===== src/rtl/pkt_qos_sched_pkg.sv =====
// Shared types and helpers for the packet QoS scheduler.
package pkt_qos_sched_pkg;

  localparam int unsigned NUM_CH = 8;
  localparam int unsigned ID_W   = 3;

  typedef enum logic {
    IDLE = 1'b0,
    BUSY = 1'b1
  } state_t;

  // Binary index of a one-hot vector; returns 0 for an all-zero vector.
  function automatic logic [ID_W-1:0] onehot_to_idx(input logic [NUM_CH-1:0] oh);
    logic [ID_W-1:0] idx;
    idx = '0;
    for (int unsigned i = 0; i < NUM_CH; i++) begin
      if (oh[i]) idx = ID_W'(i);
    end
    return idx;
  endfunction

endpackage


===== src/rtl/pkt_qos_sched_rr_pick8.sv =====
// Rotating-priority picker: first set request at or after ptr, wrapping 7->0.
module rr_pick8
  import pkt_qos_sched_pkg::*;
(
  input  logic [NUM_CH-1:0] req,
  input  logic [ID_W-1:0]   ptr,
  output logic [NUM_CH-1:0] onehot,
  output logic [ID_W-1:0]   idx,
  output logic              any
);

  // Scan from ptr upward; the 3-bit add wraps naturally modulo 8.
  always_comb begin
    logic [ID_W-1:0] cand;
    onehot = '0;
    any    = 1'b0;
    cand   = '0;
    for (int unsigned i = 0; i < NUM_CH; i++) begin
      cand = ptr + ID_W'(i);
      if (!any && req[cand]) begin
        any          = 1'b1;
        onehot[cand] = 1'b1;
      end
    end
    idx = onehot_to_idx(onehot);
  end

endmodule


===== src/rtl/pkt_qos_sched.sv =====
// Packet-granular two-class scheduler with round-robin within each class,
// a high-priority burst limit and a per-packet beat watchdog.
module pkt_qos_sched
  import pkt_qos_sched_pkg::*;
#(
  parameter int unsigned HP_BURST_MAX = 4,
  parameter int unsigned MAX_PKT_LEN  = 256,
  parameter int unsigned CNT_W        = 9
) (
  input  logic              clk,
  input  logic              rst,
  input  logic              sched_en,
  input  logic [NUM_CH-1:0] ch_req,
  input  logic [NUM_CH-1:0] ch_qos,
  input  logic [NUM_CH-1:0] ch_eop,
  input  logic              out_rdy,
  output logic [NUM_CH-1:0] grant,
  output logic [ID_W-1:0]   grant_id,
  output logic              grant_vld,
  output logic              grant_qos,
  output logic              pkt_start,
  output logic              pkt_done,
  output logic              timeout_err
);

  localparam int unsigned STREAK_W = $clog2(HP_BURST_MAX + 1);

  state_t              state, state_nxt;
  logic [ID_W-1:0]     hp_ptr, lp_ptr;
  logic [STREAK_W-1:0] hp_streak;
  logic [CNT_W-1:0]    beat_cnt;

  logic [NUM_CH-1:0]   hp_set, lp_set, hp_oh, lp_oh;
  logic [ID_W-1:0]     hp_idx, lp_idx;
  logic                hp_any, lp_any;
  logic                beat, eop_beat, wdog, release_pkt;
  logic                decide, streak_full, pick_hp, pick_lp;

  assign hp_set = ch_req & ch_qos;
  assign lp_set = ch_req & ~ch_qos;

  rr_pick8 u_hp_pick (.req(hp_set), .ptr(hp_ptr), .onehot(hp_oh), .idx(hp_idx), .any(hp_any));
  rr_pick8 u_lp_pick (.req(lp_set), .ptr(lp_ptr), .onehot(lp_oh), .idx(lp_idx), .any(lp_any));

  assign beat        = grant_vld & out_rdy;
  assign eop_beat    = beat & ch_eop[grant_id];
  assign wdog        = beat & ~ch_eop[grant_id] & (beat_cnt == CNT_W'(MAX_PKT_LEN - 1));
  assign release_pkt = eop_beat | wdog;

  // Low priority wins when the HP burst budget is spent or no HP is pending.
  assign streak_full = (hp_streak == STREAK_W'(HP_BURST_MAX));
  assign pick_lp     = lp_any & (streak_full | ~hp_any);
  assign pick_hp     = hp_any & ~pick_lp;

  // State register.
  always_ff @(posedge clk) begin
    if (rst) state <= IDLE;
    else     state <= state_nxt;
  end

  // Decision point and next state; a release with a candidate re-enters BUSY with no gap.
  always_comb begin
    decide    = 1'b0;
    state_nxt = state;
    case (state)
      IDLE: begin
        decide = sched_en & (|ch_req);
        if (decide) state_nxt = BUSY;
      end
      BUSY: begin
        decide = release_pkt & sched_en;
        if (release_pkt) state_nxt = (decide && (pick_hp || pick_lp)) ? BUSY : IDLE;
      end
      default: state_nxt = IDLE;
    endcase
  end

  // Per-beat status strobes, suppressed while reset is asserted.
  always_comb begin
    pkt_done    = ~rst & eop_beat;
    timeout_err = ~rst & wdog;
  end

  // Grant registers, class pointers, burst streak and beat counter.
  always_ff @(posedge clk) begin
    if (rst) begin
      grant     <= '0;
      grant_id  <= '0;
      grant_vld <= 1'b0;
      grant_qos <= 1'b0;
      pkt_start <= 1'b0;
      hp_ptr    <= '0;
      lp_ptr    <= '0;
      hp_streak <= '0;
      beat_cnt  <= '0;
    end else begin
      pkt_start <= 1'b0;
      if (beat) beat_cnt <= beat_cnt + 1'b1;
      if (decide) begin
        beat_cnt <= '0;
        if (pick_hp) begin
          grant     <= hp_oh;
          grant_id  <= hp_idx;
          grant_vld <= 1'b1;
          grant_qos <= 1'b1;
          pkt_start <= 1'b1;
          hp_ptr    <= hp_idx + 1'b1;
          if (!lp_any)          hp_streak <= '0;
          else if (!streak_full) hp_streak <= hp_streak + 1'b1;
        end else if (pick_lp) begin
          grant     <= lp_oh;
          grant_id  <= lp_idx;
          grant_vld <= 1'b1;
          grant_qos <= 1'b0;
          pkt_start <= 1'b1;
          lp_ptr    <= lp_idx + 1'b1;
          hp_streak <= '0;
        end else begin
          grant     <= '0;
          grant_id  <= '0;
          grant_vld <= 1'b0;
          grant_qos <= 1'b0;
          hp_streak <= '0;
        end
      end else if (release_pkt) begin
        grant     <= '0;
        grant_id  <= '0;
        grant_vld <= 1'b0;
        grant_qos <= 1'b0;
      end
    end
  end

endmodule


===== config.mk =====
export PLATFORM = ihp-sg13g2
export DESIGN_NAME = pkt_qos_sched
export DESIGN_NICKNAME = d
export VERILOG_FILES = /design/src/rtl/pkt_qos_sched_pkg.sv /design/src/rtl/pkt_qos_sched_rr_pick8.sv /design/src/rtl/pkt_qos_sched.sv
export SDC_FILE = /design/constraint.sdc
export NUM_CORES = 1
export LEC_CHECK = 0
export ABC_AREA = 0
export BUFFER_PORTS_ARGS = -buffer_cell sg13g2_buf_2
export CORE_MARGIN = 20
export CORE_UTILIZATION = 50
export DETAILED_ROUTE_END_ITERATION = 8
export PLACE_DENSITY = 0.68
export REMOVE_ABC_BUFFERS = 1
export SYNTH_ARGS = -nofsm -noshare
export SYNTH_HDL_FRONTEND = slang
export SYNTH_SLANG_ARGS = --single-unit

===== constraint.sdc =====
create_clock -name clk -period 2.8 [get_ports clk]
set_input_delay 0.42 -clock clk [delete_from_list [all_inputs] [get_ports clk]]
set_output_delay 0.42 -clock clk [all_outputs]
set_load 0.1 [all_outputs]

===== ihp-sg13g2_excerpts/config.mk =====
# From ihp-sg13g2/config.mk (excerpt)
# A value set with ?= is a default, which the design's own settings replace.
export DONT_USE_CELLS += \
sg13g2_lgcp_1 \
sg13g2_sighold \
sg13g2_slgcp_1 \
sg13g2_dfrbp_2
export IO_PLACER_V ?= Metal2
export IO_PLACER_H ?= Metal3
export MIN_ROUTING_LAYER    ?= Metal2
export MAX_ROUTING_LAYER    ?= Metal5

===== ihp-sg13g2_excerpts/tech.lef =====
# From ihp-sg13g2/lef/sg13g2_tech.lef (excerpt)
LAYER Metal1
  TYPE ROUTING ;
  DIRECTION HORIZONTAL ;
  PITCH 0.42 ;
  WIDTH 0.16 ;
END Metal1
LAYER Metal2
  TYPE ROUTING ;
  DIRECTION VERTICAL ;
  PITCH 0.48 ;
  WIDTH 0.20 ;
END Metal2
LAYER Metal3
  TYPE ROUTING ;
  DIRECTION HORIZONTAL ;
  PITCH 0.42 ;
  WIDTH 0.20 ;
END Metal3
LAYER Metal4
  TYPE ROUTING ;
  DIRECTION VERTICAL ;
  PITCH 0.48 ;
  WIDTH 0.20 ;
END Metal4
LAYER Metal5
  TYPE ROUTING ;
  DIRECTION HORIZONTAL ;
  PITCH 0.42 ;
  WIDTH 0.20 ;
END Metal5
# From ihp-sg13g2/lef/sg13g2_stdcell.lef (excerpt)
SITE CoreSite
  CLASS CORE ;
  SIZE 0.48 BY 3.78 ;
END CoreSite

===== ihp-sg13g2_excerpts/setRC.tcl =====
# From ihp-sg13g2/setRC.tcl (excerpt)
# kohm/um and pF/um, for estimates until the routed wires are extracted.
set_layer_rc -layer Metal2 -resistance 2.53519E-03 -capacitance 1.69121E-04
set_layer_rc -layer Metal3 -resistance 1.54329E-03 -capacitance 1.82832E-04
set_layer_rc -layer Metal4 -resistance 6.31424E-04 -capacitance 1.66454E-04
set_layer_rc -layer Metal5 -resistance 6.84051E-04 -capacitance 8.57431E-05
set_wire_rc -signal -resistance 2.07259E-03 -capacitance 1.73072E-04
set_wire_rc -clock -resistance 2.48603E-03 -capacitance 1.44812E-04

===== ihp-sg13g2_excerpts/cells.lib =====
/* Parts of the Liberty data used for synthesis and timing (excerpt, values as in the source).
   Cells: for some kinds of gate, the type with the most instances after synthesis of run 1. Some
   cells of the worst setup path after synthesis of run 1 are included. Delay tables are given for
   some arcs of that path, cut to the rows and columns near its slews and loads. Other cells,
   attributes and tables are omitted. */
/* ihp-sg13g2/lib/sg13g2_stdcell_typ_1p20V_25C.lib */
library (sg13g2_stdcell_typ_1p20V_25C) {
  delay_model : table_lookup;
  capacitive_load_unit (1,pf);
  leakage_power_unit : "1pW";
  time_unit : "1ns";
  voltage_unit : "1V";
  input_threshold_pct_fall : 50;
  input_threshold_pct_rise : 50;
  nom_temperature : 25;
  nom_voltage : 1.2;
  output_threshold_pct_fall : 50;
  output_threshold_pct_rise : 50;
  slew_lower_threshold_pct_fall : 20;
  slew_lower_threshold_pct_rise : 20;
  slew_upper_threshold_pct_fall : 80;
  slew_upper_threshold_pct_rise : 80;
  operating_conditions (sg13g2_stdcell_typ_1p20V_25C) {
    process : 1;
    temperature : 25;
    voltage : 1.2;
  }
  lu_table_template (TIMING_DELAY_7x7ds1) {
    variable_1 : input_net_transition;
    variable_2 : total_output_net_capacitance;
  }
  cell (sg13g2_a21oi_1) {
    area : 9.072;
    cell_leakage_power : 114.477;
    pin (Y) {
      direction : "output";
      function : "!((A1*A2)+B1)";
    }
    pin (A1) {
      direction : "input";
      capacitance : 0.00301392;
    }
    pin (A2) {
      direction : "input";
      capacitance : 0.00304949;
    }
    pin (B1) {
      direction : "input";
      capacitance : 0.00287829;
    }
  }
  cell (sg13g2_and3_1) {
    area : 12.7008;
    pin (X) {
      direction : "output";
      function : "(A*B*C)";
      timing () {
        related_pin : "A";
        timing_sense : positive_unate;
        timing_type : combinational;
        cell_rise (TIMING_DELAY_7x7ds1) {
          index_1 ("0.3294, 0.6408, 1.263");
          index_2 ("0.001, 0.0234");
          values ( \
            "0.178454, 0.258423", \
            "0.226037, 0.313478", \
            "0.290366, 0.391842" \
          );
        }
      }
    }
    pin (A) {
      direction : "input";
      capacitance : 0.00253572;
    }
    pin (B) {
      direction : "input";
      capacitance : 0.00251441;
    }
    pin (C) {
      direction : "input";
      capacitance : 0.00252248;
    }
  }
  cell (sg13g2_and4_1) {
    area : 14.5152;
    pin (X) {
      direction : "output";
      function : "(A*B*C*D)";
      timing () {
        related_pin : "C";
        timing_sense : positive_unate;
        timing_type : combinational;
        cell_rise (TIMING_DELAY_7x7ds1) {
          index_1 ("0.0186, 0.0966, 0.174");
          index_2 ("0.001, 0.0234");
          values ( \
            "0.135677, 0.218892", \
            "0.163985, 0.247489", \
            "0.185561, 0.270213" \
          );
        }
      }
    }
    pin (A) {
      direction : "input";
      capacitance : 0.00236977;
    }
    pin (B) {
      direction : "input";
      capacitance : 0.00249579;
    }
    pin (C) {
      direction : "input";
      capacitance : 0.00249119;
    }
    pin (D) {
      direction : "input";
      capacitance : 0.00249915;
    }
  }
  cell (sg13g2_buf_1) {
    area : 7.2576;
    pin (X) {
      direction : "output";
      function : "A";
      timing () {
        related_pin : "A";
        timing_sense : positive_unate;
        timing_type : combinational;
        cell_rise (TIMING_DELAY_7x7ds1) {
          index_1 ("0.0186, 0.0966");
          index_2 ("0.001, 0.0234");
          values ( \
            "0.0497009, 0.115315", \
            "0.0829743, 0.149228" \
          );
        }
      }
    }
    pin (A) {
      direction : "input";
      capacitance : 0.00226339;
    }
  }
  cell (sg13g2_dfrbpq_1) {
    area : 48.9888;
    pin (Q) {
      direction : "output";
      function : "IQ";
      timing () {
        related_pin : "CLK";
        timing_sense : non_unate;
        timing_type : rising_edge;
        cell_rise (TIMING_DELAY_7x7ds1) {
          index_1 ("0.0186, 0.0966");
          index_2 ("0.108, 0.18, 0.3");
          values ( \
            "0.456284, 0.655461, 0.98727", \
            "0.494267, 0.693571, 1.02603" \
          );
        }
      }
    }
    pin (CLK) {
      direction : "input";
      capacitance : 0.00276968;
    }
    pin (D) {
      direction : "input";
      capacitance : 0.00141962;
    }
    pin (RESET_B) {
      direction : "input";
      capacitance : 0.00508666;
    }
    ff (IQ,IQN) {
      clear : "RESET_B'";
      clocked_on : "CLK";
      next_state : "D";
    }
  }
  cell (sg13g2_nand2_1) {
    area : 7.2576;
    cell_leakage_power : 81.2456;
    pin (Y) {
      direction : "output";
      function : "!(A*B)";
    }
    pin (A) {
      direction : "input";
      capacitance : 0.00288593;
    }
    pin (B) {
      direction : "input";
      capacitance : 0.00297812;
    }
  }
  cell (sg13g2_nand4_1) {
    area : 10.8864;
    pin (Y) {
      direction : "output";
      function : "!(A*B*C*D)";
      timing () {
        related_pin : "D";
        timing_sense : negative_unate;
        timing_type : combinational;
        cell_fall (TIMING_DELAY_7x7ds1) {
          index_1 ("0.0186, 0.0966");
          index_2 ("0.001, 0.0234");
          values ( \
            "0.0829563, 0.26089", \
            "0.108794, 0.289985" \
          );
        }
      }
    }
    pin (A) {
      direction : "input";
      capacitance : 0.00287103;
    }
    pin (B) {
      direction : "input";
      capacitance : 0.00301034;
    }
    pin (C) {
      direction : "input";
      capacitance : 0.00302907;
    }
    pin (D) {
      direction : "input";
      capacitance : 0.00299934;
    }
  }
  cell (sg13g2_nor2_1) {
    area : 7.2576;
    cell_leakage_power : 82.9235;
    pin (Y) {
      direction : "output";
      function : "!(A+B)";
    }
    pin (A) {
      direction : "input";
      capacitance : 0.00304068;
    }
    pin (B) {
      direction : "input";
      capacitance : 0.00291906;
    }
  }
  cell (sg13g2_nor3_1) {
    area : 9.072;
    pin (Y) {
      direction : "output";
      function : "!(A+B+C)";
      timing () {
        related_pin : "B";
        timing_sense : negative_unate;
        timing_type : combinational;
        cell_rise (TIMING_DELAY_7x7ds1) {
          index_1 ("0.174, 0.3294");
          index_2 ("0.0648, 0.108, 0.18");
          values ( \
            "0.688677, 1.06671, 1.69619", \
            "0.743072, 1.12124, 1.75103" \
          );
        }
      }
    }
    pin (A) {
      direction : "input";
      capacitance : 0.00301098;
    }
    pin (B) {
      direction : "input";
      capacitance : 0.00302226;
    }
    pin (C) {
      direction : "input";
      capacitance : 0.00289876;
    }
  }
  cell (sg13g2_o21ai_1) {
    area : 9.072;
    cell_leakage_power : 126.64;
    pin (Y) {
      direction : "output";
      function : "!((A1+A2)*B1)";
    }
    pin (A1) {
      direction : "input";
      capacitance : 0.00337155;
    }
    pin (A2) {
      direction : "input";
      capacitance : 0.0033406;
    }
    pin (B1) {
      direction : "input";
      capacitance : 0.00320963;
    }
  }
}

Use of the excerpt's cells after synthesis of run 1 --
Instances and area:
- nand2_1 | number 60, total area 435.5 sq um
- nor2_1 | number 40, total area 290.3 sq um
- a21oi_1 | number 39, total area 353.8 sq um
- o21ai_1 | number 37, total area 335.7 sq um
- dfrbpq_1 | number 33, total area 1616.6 sq um
- buf_1 | number 27, total area 196.0 sq um
- nand4_1 | number 17, total area 185.1 sq um
- and3_1 | number 16, total area 203.2 sq um
- nor3_1 | number 13, total area 117.9 sq um
- and4_1 | number 6, total area 87.1 sq um
- types not in the excerpt (31) | number 331, total area 4342.8 sq um
- total | number 619, total area 8163.9 sq um

Cell delays on the worst setup path before layout of run 1 --
OpenSTA, ideal clock, no wires.
Launch: kind register -> output, clock arrival at the launching flip-flop 0.0000 ns
Arc by arc:
- dfrbpq_1 | arc CLK to Q, transitions rise to rise, slew at the input 0.0000 ns, output load 0.1084 pF, cell delay 0.4483 ns
- and3_1 | arc A to X, transitions rise to rise, slew at the input 0.4438 ns, output load 0.0023 pF, cell delay 0.2007 ns
- buf_1 | arc A to X, transitions rise to rise, slew at the input 0.0428 ns, output load 0.0168 pF, cell delay 0.1064 ns
- and4_1 | arc C to X, transitions rise to rise, slew at the input 0.0778 ns, output load 0.0113 pF, cell delay 0.1956 ns
- nand4_1 | arc D to Y, transitions rise to fall, slew at the input 0.0707 ns, output load 0.0144 pF, cell delay 0.2082 ns
- nor3_1 | arc B to Y, transitions fall to rise, slew at the input 0.1930 ns, output load 0.1000 pF, cell delay 1.0034 ns
End of the path: arrival 2.1625 ns, data required time 2.3800 ns, setup slack 0.2175 ns

==> flow_summary.yaml, run 1 <==
hold_path:
  worstHoldPathCells: 2
  hold_end: "grant[3]"
  worstHoldStart: "grant[3]"
  hold_path_class: "flip-flop to flip-flop"
placed_design:
  placedInstanceArea_mm2: 0.00854
  place_congestion: 0.565
  portBuffers: 43
  place_hpwl_mm: 16.2
  place_inst: 684
cts:
  cts-root-buf: "buf_4"
  holdBufCountCts: 0
  clockBufferDepth: 2
  clk_pin_slew_worst_paths_ns: 0.04
  cts.repair.resized: 0
  cts_made_buffers: 9
  postCtsSetupBuffers: 0
  cts_tree: "done"
  clkLatencyLatePin_ns: 0.23
  htree_levels: 3
  cts.sinks: 33
sta:
  drv_slew: 0
  setup-violations-final: 0
  relSlewSlack: 0.837
  drv_fanout: 0
  rsz0062_at_grt: "false"
  worst_pin_slew_ns: 0.408
  max_freq_mhz: 390
  fin_skew_ns: 0.00808
  finalSetupTns_ns: 0
  period_share: 0.916
  fin_crit_ns: 2.56
  hold_viol_final: 0
die:
  die_area_mm2: 0.0282
  die_h_um: 168
  row_count: 33
  nWellTaps: 0
  initial_core_util: 0.515
  design.portCount: 44
  die_width_um: 168
  core-area_mm2: 0.0159
worst_setup_path:
  cp_slowest_cell: "dfrbpq_1"
  path_max_fanout: 8
  rrSetupSlack_ns: 0.24
  cp.arrival_ns: 2.66
  reg2reg_depth: 12
  path_class: "flip-flop to flip-flop"
  r2r_start: "hp_ptr[1]"
  startpoint_type: "flip-flop"
  worst-endpoint-required_ns: 2.90
  r2r_end: "grant_id[2]"
  crit_chain: "buf_8 > buf_1 > nor2b_1 > nand3_1 > and4_1 > nor3_1 > nand4_1 > mux4_1 > a22oi_1 > or3_1 > a221oi_1 > o21ai_1"
  critPathMaxStageDelay_ns: 0.28
  cp-end-kind: "flip-flop"
routing:
  postRouteAntennaNets: 0
  num_vias: 5083
  via_per_inst: 7.26
  dr.pass1.iters: 4
  drtIter0Drc: 418
  wl_per_cell_um: 28.6
  drt-total-wl_mm: 20.0
  drc: 0
logic_synthesis:
  postSynthCellCount: 619
  yosysTopAreaCellShare: 0.198
  synth.area.top_cells: "dfrbpq_1 20%, mux4_1 11%, nand2_1 5.3%, nand3_1 4.6%, a21oi_1 4.3%"
  netlist_area_mm2: 0.00816
  synth.avg_cell_area_um2: 13.2
  synth-main-ff-cell: "dfrbpq_1"
  yosysTopAreaCell: "dfrbpq_1"
  yosysSeqAreaShare: 0.198
  synth_cell_types: 41
  ys_ff_latch: 33
  yosysWarnings: 1
flow_run:
  drv_cap: 0
power_and_ir_drop:
  pwr-share-comb: 0.556
  p_leak_uw: 0.476
  pwr-share-seq: 0.333
  power.density_mw_per_mm2: 258
  p_switching_uw: 928
  p_clk_frac: 0.111
  finalPower_uw: 2250
  internal-power_uw: 1320
  ir_drop_v: 0.0123
  power_switching_share: 0.413
layout:
  num_antenna_cells: 0
  area.growth.synth_to_final_pct: 6.69
  fin_nets: 723
  drive_above_1_share: 0.103
  fin_util: 0.549
  design_area_mm2: 0.00871
  stdcell_count: 700
global_route:
  overflow: 0
  grt_pass1_vias: 4988
  grt_max_degree: 9
  track_usage: 0.0953
  grt_pass1_wl_mm: 31.7
  antenna_found_initial: 0
outcome:
  outcome: "complete, no violations"
## state kept, by name (all words and copies together) (netlist names)
| signal | cells |
|---|---|
| state | 1 |
| beat_cnt | 9 |
| grant_qos | 1 |
| hp_streak | 3 |
| grant | 8 |
| hp_ptr | 3 |
| pkt_start | 1 |
| grant_id | 3 |
| grant_vld | 1 |
| lp_ptr | 3 |
## final cells by class
| class | instances | area, um2 |
|---|---|---|
| repair buffers | 94 | 780 |
| clock buffers | 9 | 131 |
| clock inverters | 7 | 38.1 |
| fillers | 946 | 7160 |
| multi-input cells | 506 | 5800 |
| tie cells | 33 | 240 |
| flip-flops and latches | 33 | 1620 |
| inverters | 18 | 105 |
## placed cells by master (no fill, tap or decap), types with 2 or more instances in the layout
cell type / instances
nand2_1: 60
buf_1: 48
buf_2: 45
nand3_1: 41
nor2_1: 40
a21oi_1: 39
o21ai_1: 37
dfrbpq_1: 33
tiehi: 33
nand2b_1: 27
and2_1: 27
a22oi_1: 24
inv_1: 23
mux4_1: 23
a221oi_1: 22
mux2_1: 19
nor2b_1: 19
nand4_1: 17
and3_1: 16
nor3_1: 13
nor4_1: 13
nand3b_1: 13
a21o_1: 9
buf_4: 9
xnor2_1: 7
or2_1: 7
and4_1: 6
nor2_2: 5
or4_1: 5
or3_1: 4
xor2_1: 3
nor2b_2: 3
mux2_2: 2
nand2_2: 2
## power groups by stage
stage	Clock (uW)	Combinational (uW)	Sequential [uW]
after floorplan	0	754	887
after global placement	0	1210	756
after detailed placement	0	1210	756
after CTS	257	1220	748
after global routing	277	1330	754
final	248	1250	749
## metal layers
layer   wire, um  up-vias  track usage
Metal1         -     2429            -
Metal2      9980     2411        0.245
Metal3      8780      241        0.145
Metal4      1280        2      0.00307
Metal5         2        -            0
## worst max-delay path: cells and delay by family, from the launching register on
| kind | cells | cell delay [ns] |
|---|---|---|
| buf+inv | 2 | 0.31 |
| compound gates | 3 | 0.39 |
| mux | 1 | 0.24 |
| flops | 1 | 0.28 |
| simple gates | 6 | 1.20 |
## cells by family after synthesis
logic type / count (synthesis) / synth area share
buffers and inverters: 79 / 0.0907
xor gates and xnor gates: 10 / 0.0178
DFF: 33 / 0.198
other: 1 / 0.000889
and+or+nand+nor: 321 / 0.369
muxes: 44 / 0.154
AOI/OAI and AO/OA: 131 / 0.169
## worst max path at each step
stage,from,to,slack [ns],cells after the start
2_1_floorplan,hp_ptr[2],grant_id[2],0.06,10
3_3_place_gp,ch_qos[1],grant[0],0.31,13
3_5_place_dp,ch_qos[0],grant[0],0.32,13
4_1_cts,hp_ptr[1],hp_ptr[2],0.29,12
5_1_grt,hp_ptr[1],grant_id[2],0.09,12
6_report,hp_ptr[1],grant_id[2],0.24,12
## metrics by stage
step | worst slack, ns | hold WS (ns)
finish | 0.236 | 0.297
global route | 0.0874 | 0.312
CTS | 0.292 | 0.298
detailed placement | 0.319 | 0.286
global placement | 0.314 | 0.279
floorplan | 0.0553 | 0.283
## Yosys cell counts (9+ instances only)
cell type   n
nand3_1    41
inv_1      16
mux4_1     23
nor2_1     40
a221oi_1   22
buf_1      27
nor4_1     13
nand4_1    17
a21o_1      9
a21oi_1    39
a22oi_1    24
nor2b_1    19
nor3_1     13
buf_2      19
and3_1     16
nand2_1    60
dfrbpq_1   33
mux2_1     19
and2_1     27
buf_4      12
nand2b_1   27
nand3b_1   13
o21ai_1    37
Note: power is estimated with default switching activity, not from simulation.
==> run 2, diff against run 1 <==
- CORE_UTILIZATION: 50 -> 56
- CTS_CLUSTER_SIZE: not set -> 6
- PLACE_DENSITY: 0.68 -> 0.75
==> flow_summary.yaml, run 2 (synthesized netlist as in run 1, its figures left out) <==
outcome:
  outcome: "complete, no violations"
die:
  core-area_mm2: 0.0141
  initial_core_util: 0.578
  die_h_um: 161
  row_count: 31
  die_width_um: 161
  design.portCount: 44
  nWellTaps: 0
  die_area_mm2: 0.0258
routing:
  drt-total-wl_mm: 20.0
  drc: 0
  dr.pass1.iters: 4
  postRouteAntennaNets: 0
  drtIter0Drc: 555
  via_per_inst: 7.38
  wl_per_cell_um: 28.8
  num_vias: 5132
global_route:
  antenna_found_initial: 0
  track_usage: 0.104
  grt_pass1_wl_mm: 31.8
  overflow: 0
  grt_pass1_vias: 4892
  grt_max_degree: 9
hold_path:
  worstHoldPathCells: 2
  hold_path_class: "flip-flop to flip-flop"
  worstHoldStart: "grant[3]"
  hold_end: "grant[3]"
cts:
  postCtsSetupBuffers: 0
  clockBufferDepth: 2
  clk_pin_slew_worst_paths_ns: 0.04
  htree_levels: 3
  cts_made_buffers: 9
  cts_tree: "done"
  clkLatencyLatePin_ns: 0.22
  cts.repair.resized: 0
  cts.sinks: 33
  cts-root-buf: "buf_4"
  holdBufCountCts: 0
layout:
  mostFrequentLayoutCell: "nand2_1"
  regMostFlops: "beat_cnt"
  drive_above_1_share: 0.104
  layout_common_cells: "60 x nand2_1, 44 x buf_2, 43 x buf_1"
  fin_nets: 718
  fillers: 796
  area.growth.synth_to_final_pct: 6.20
  multi_input_area_mm2: 0.00580
  regArea_mm2: 0.00162
  reg_top3: "beat_cnt x9, grant x8"
  design_area_mm2: 0.00867
  largest_register_ff_count: 9
  num_antenna_cells: 0
worst_setup_path:
  startpoint_type: "flip-flop"
  reg2reg_depth: 13
  r2r_end: "grant[5]"
  path_max_fanout: 8
  rrSetupSlack_ns: 0.26
  cp.arrival_ns: 2.64
  worst-endpoint-required_ns: 2.89
  path_class: "flip-flop to flip-flop"
  cp-end-kind: "flip-flop"
  r2r_start: "hp_ptr[0]"
sta:
  finalSetupTns_ns: 0
  setup_slack_ns: 0.256
  relSlewSlack: 0.812
  hold_viol_final: 0
  max_freq_mhz: 393
  setup-violations-final: 0
  hold_ws_ns: 0.302
  rsz0062_at_grt: "false"
  drv_slew: 0
  fin_crit_ns: 2.54
  fin_skew_ns: 0.00569
  drv_fanout: 0
  worst_pin_slew_ns: 0.472
  period_share: 0.908
placed_design:
  dpl_worst_slack_ns: 0.231
  place_congestion: 0.611
  place_hpwl_mm: 16.3
  placedInstanceArea_mm2: 0.00850
  portBuffers: 43
power_and_ir_drop:
  p_leak_uw: 0.374
  power.density_mw_per_mm2: 257
  ir_drop_v: 0.00632
flow_run:
  drv_cap: 0
## run 2: where the power goes
| part | internal [uW] | switching (uW) |
|---|---|---|
| clock | 125 | 115 |
| sequential | 707 | 38.2 |
| combinational | 481 | 762 |
## run 2: worst max-delay path, stage by stage, from the launching register on
cell	delay, ns
dfrbpq_1	0.19
buf_1	0.18
buf_1	0.19
nand3b_1	0.15
and2_1	0.14
o21ai_1	0.08
a221oi_1	0.29
buf_1	0.22
nand4_1	0.29
nand2_2	0.11
nand3b_1	0.26
a21oi_1	0.15
a221oi_1	0.06
nor2_1	0.09
## run 2: routing by layer
layer / routed length, um / global-route usage / vias to the layer above
Metal5: 100 / 0 / -
Metal3: 8840 / 0.162 / 320
Metal2: 9450 / 0.257 / 2377
Metal4: 1660 / 0.00879 / 18
Metal1: - / - / 2417
## run 2: worst max-delay path by stage
stage,end,from,depth (start not counted)
final,grant[5],hp_ptr[0],13
after global routing,grant[5],hp_ptr[0],13
after CTS,grant[5],hp_ptr[0],13
after global placement,grant[5],ch_req[2],12
after floorplan,grant_id[2],hp_ptr[2],10
after detailed placement,lp_ptr[1],ch_req[2],11
## run 2: stage by stage
step           power, uW  instances  utilization
2_1_floorplan       1640        590            -
3_3_place_gp        1940        679        0.602
3_5_place_dp        1960        679        0.602
4_1_cts             2200        695        0.614
5_1_grt             2340        695        0.614
6_report            2230        695        0.614
## run 2: layout make-up
cell class	instances	share of cell area
multi-input cells	506	0.669
inverters	18	0.0121
clock buffers	9	0.0151
clock inverters	7	0.00439
flip-flops and latches	33	0.186
tie cells	33	0.0276
repair buffers	89	0.0854
==> run 3, diff against run 2 <==
- CORE_UTILIZATION: 56 -> 40
- PLACE_DENSITY: 0.75 -> 0.57
- REMOVE_ABC_BUFFERS: 1 -> not set
==> flow_summary.yaml, run 3 (synthesized netlist as in run 1, its figures left out) <==
outcome:
  outcome: "complete, no violations"
cts:
  clockBufferDepth: 2
  cts_tree: "done"
  cts_made_buffers: 9
  clkLatencyLatePin_ns: 0.17
  holdBufCountCts: 0
  cts.repair.resized: 0
  postCtsSetupBuffers: 0
  cts-root-buf: "buf_8"
  clk_pin_slew_worst_paths_ns: 0.03
  htree_levels: 3
  cts.sinks: 33
die:
  nWellTaps: 0
  row_count: 37
  initial_core_util: 0.410
  core-area_mm2: 0.0199
  die_area_mm2: 0.0334
  die_width_um: 183
  design.portCount: 44
  die_h_um: 183
layout:
  fin_nets: 729
  regMostFlops: "beat_cnt"
  reg_top3: "beat_cnt x9, grant x8"
  largest_register_ff_count: 9
  mostFrequentLayoutCell: "nand2_1"
  num_antenna_cells: 0
  area.growth.synth_to_final_pct: 8.07
  design_area_mm2: 0.00882
  stdcell_count: 706
  layout_common_cells: "60 x nand2_1, 53 x buf_1, 47 x buf_2"
  drive_above_1_share: 0.103
worst_setup_path:
  path_class: "flip-flop to flip-flop"
  startpoint_type: "flip-flop"
  critPathMaxStageDelay_ns: 0.32
  cp_slowest_cell: "a221oi_1"
  crit_path_frequent_cell: "a221oi_1"
  cp-end-kind: "flip-flop"
  cp.arrival_ns: 2.62
  worst-endpoint-required_ns: 2.84
  crit_chain: "buf_1 > nor2b_2 > nand3_1 > nand4_1 > a221oi_1 > buf_1 > nor4_1 > a221oi_1 > and2_1 > nand4_1 > a221oi_1 > o21ai_1"
  path_max_fanout: 8
power_and_ir_drop:
  pwr-share-seq: 0.313
  power_switching_share: 0.396
  internal-power_uw: 1440
  power.density_mw_per_mm2: 270
  p_leak_uw: 0.721
  pwr-share-comb: 0.527
  ir_drop_v: 0.00375
  p_clk_frac: 0.160
  p_switching_uw: 944
routing:
  postRouteAntennaNets: 0
  dr.pass1.iters: 5
  drt-metal2-wl_mm: 9.67
  drtIter0Drc: 394
  via_per_inst: 7.17
  metal3WireLength_mm: 10.2
  num_vias: 5061
  wl_metal4_mm: 1.27
  wl_per_cell_um: 29.9
  drc: 0
  drt-total-wl_mm: 21.1
global_route:
  track_usage: 0.0843
  grt_max_degree: 9
  grt_pass1_wl_mm: 33.2
  antenna_found_initial: 0
  grt_pass1_vias: 5029
  overflow: 0
sta:
  rsz0062_at_grt: "false"
  relSlewSlack: 0.831
  fin_skew_ns: 0.00416
  fin_crit_ns: 2.58
  hold_viol_final: 0
  finalSetupTns_ns: 0
  drv_slew: 0
  setup-violations-final: 0
  max_freq_mhz: 388
  period_share: 0.921
  worst_pin_slew_ns: 0.423
  drv_fanout: 0
placed_design:
  placedInstanceArea_mm2: 0.00857
  place_inst: 690
  place_congestion: 0.575
  place_hpwl_mm: 17.2
  portBuffers: 43
flow_run:
  drv_cap: 0
hold_path:
  hold_path_class: "flip-flop to flip-flop"
## run 3: cell count changes in the layout (fill, tap and decap cells not counted)
cell / delta
buf_4: -11
buf_1: +10
buf_8: +9
buf_2: +3
## run 3: power groups by stage
stage | Sequential [uW] | Clock [uW] | Combinational (uW)
after floorplan | 840 | 0 | 907
after global placement | 751 | 0 | 1230
after detailed placement | 752 | 0 | 1230
after CTS | 747 | 390 | 1230
after global routing | 752 | 411 | 1350
final | 747 | 381 | 1260
## run 3: critical path, delay by kind of cell (launching register included)
kind	cells	cell delay (ns)
simple gates	6	0.85
flops	1	0.31
compound gates	4	0.83
buf+inv	2	0.47
## run 3: final timing paths
path,startpoint,endpoint,slack [ns],cells after the start
worst max-delay path,lp_ptr[0],grant_id[2],0.22,12
worst min-delay path,grant[7],grant[7],0.30,2
worst max register to register,lp_ptr[0],grant_id[2],0.22,12
worst min register to register,grant[7],grant[7],0.30,2
## run 3: final cells by class
| type | count | area (um2) |
|---|---|---|
| timing repair buffer | 100 | 811 |
| tie | 33 | 240 |
| multi-input combinational | 506 | 5800 |
| sequential | 33 | 1620 |
| clock buffer | 9 | 212 |
| inverter | 18 | 105 |
| fill | 1295 | 11100 |
| clock inverter | 7 | 38.1 |
## run 3: metal layers
layer   track usage  share of wire  vias to the layer above
Metal1            -              -                     2442
Metal2        0.201           0.46                     2367
Metal3        0.142           0.48                      248
Metal4     0.000674          0.060                        4
Metal5            0         0.0010                        -
## run 3: per-stage QoR
step                      total power [uW]  hold slack [ns]   util  setup slack, ns
final                                 2390            0.299  0.443            0.221
after floorplan                       1750            0.285      -            0.217
after detailed placement              1980            0.294  0.430            0.241
after global placement                1980            0.288  0.430            0.252
after global routing                  2520            0.316  0.443           0.0421
after CTS                             2370            0.306  0.443            0.299
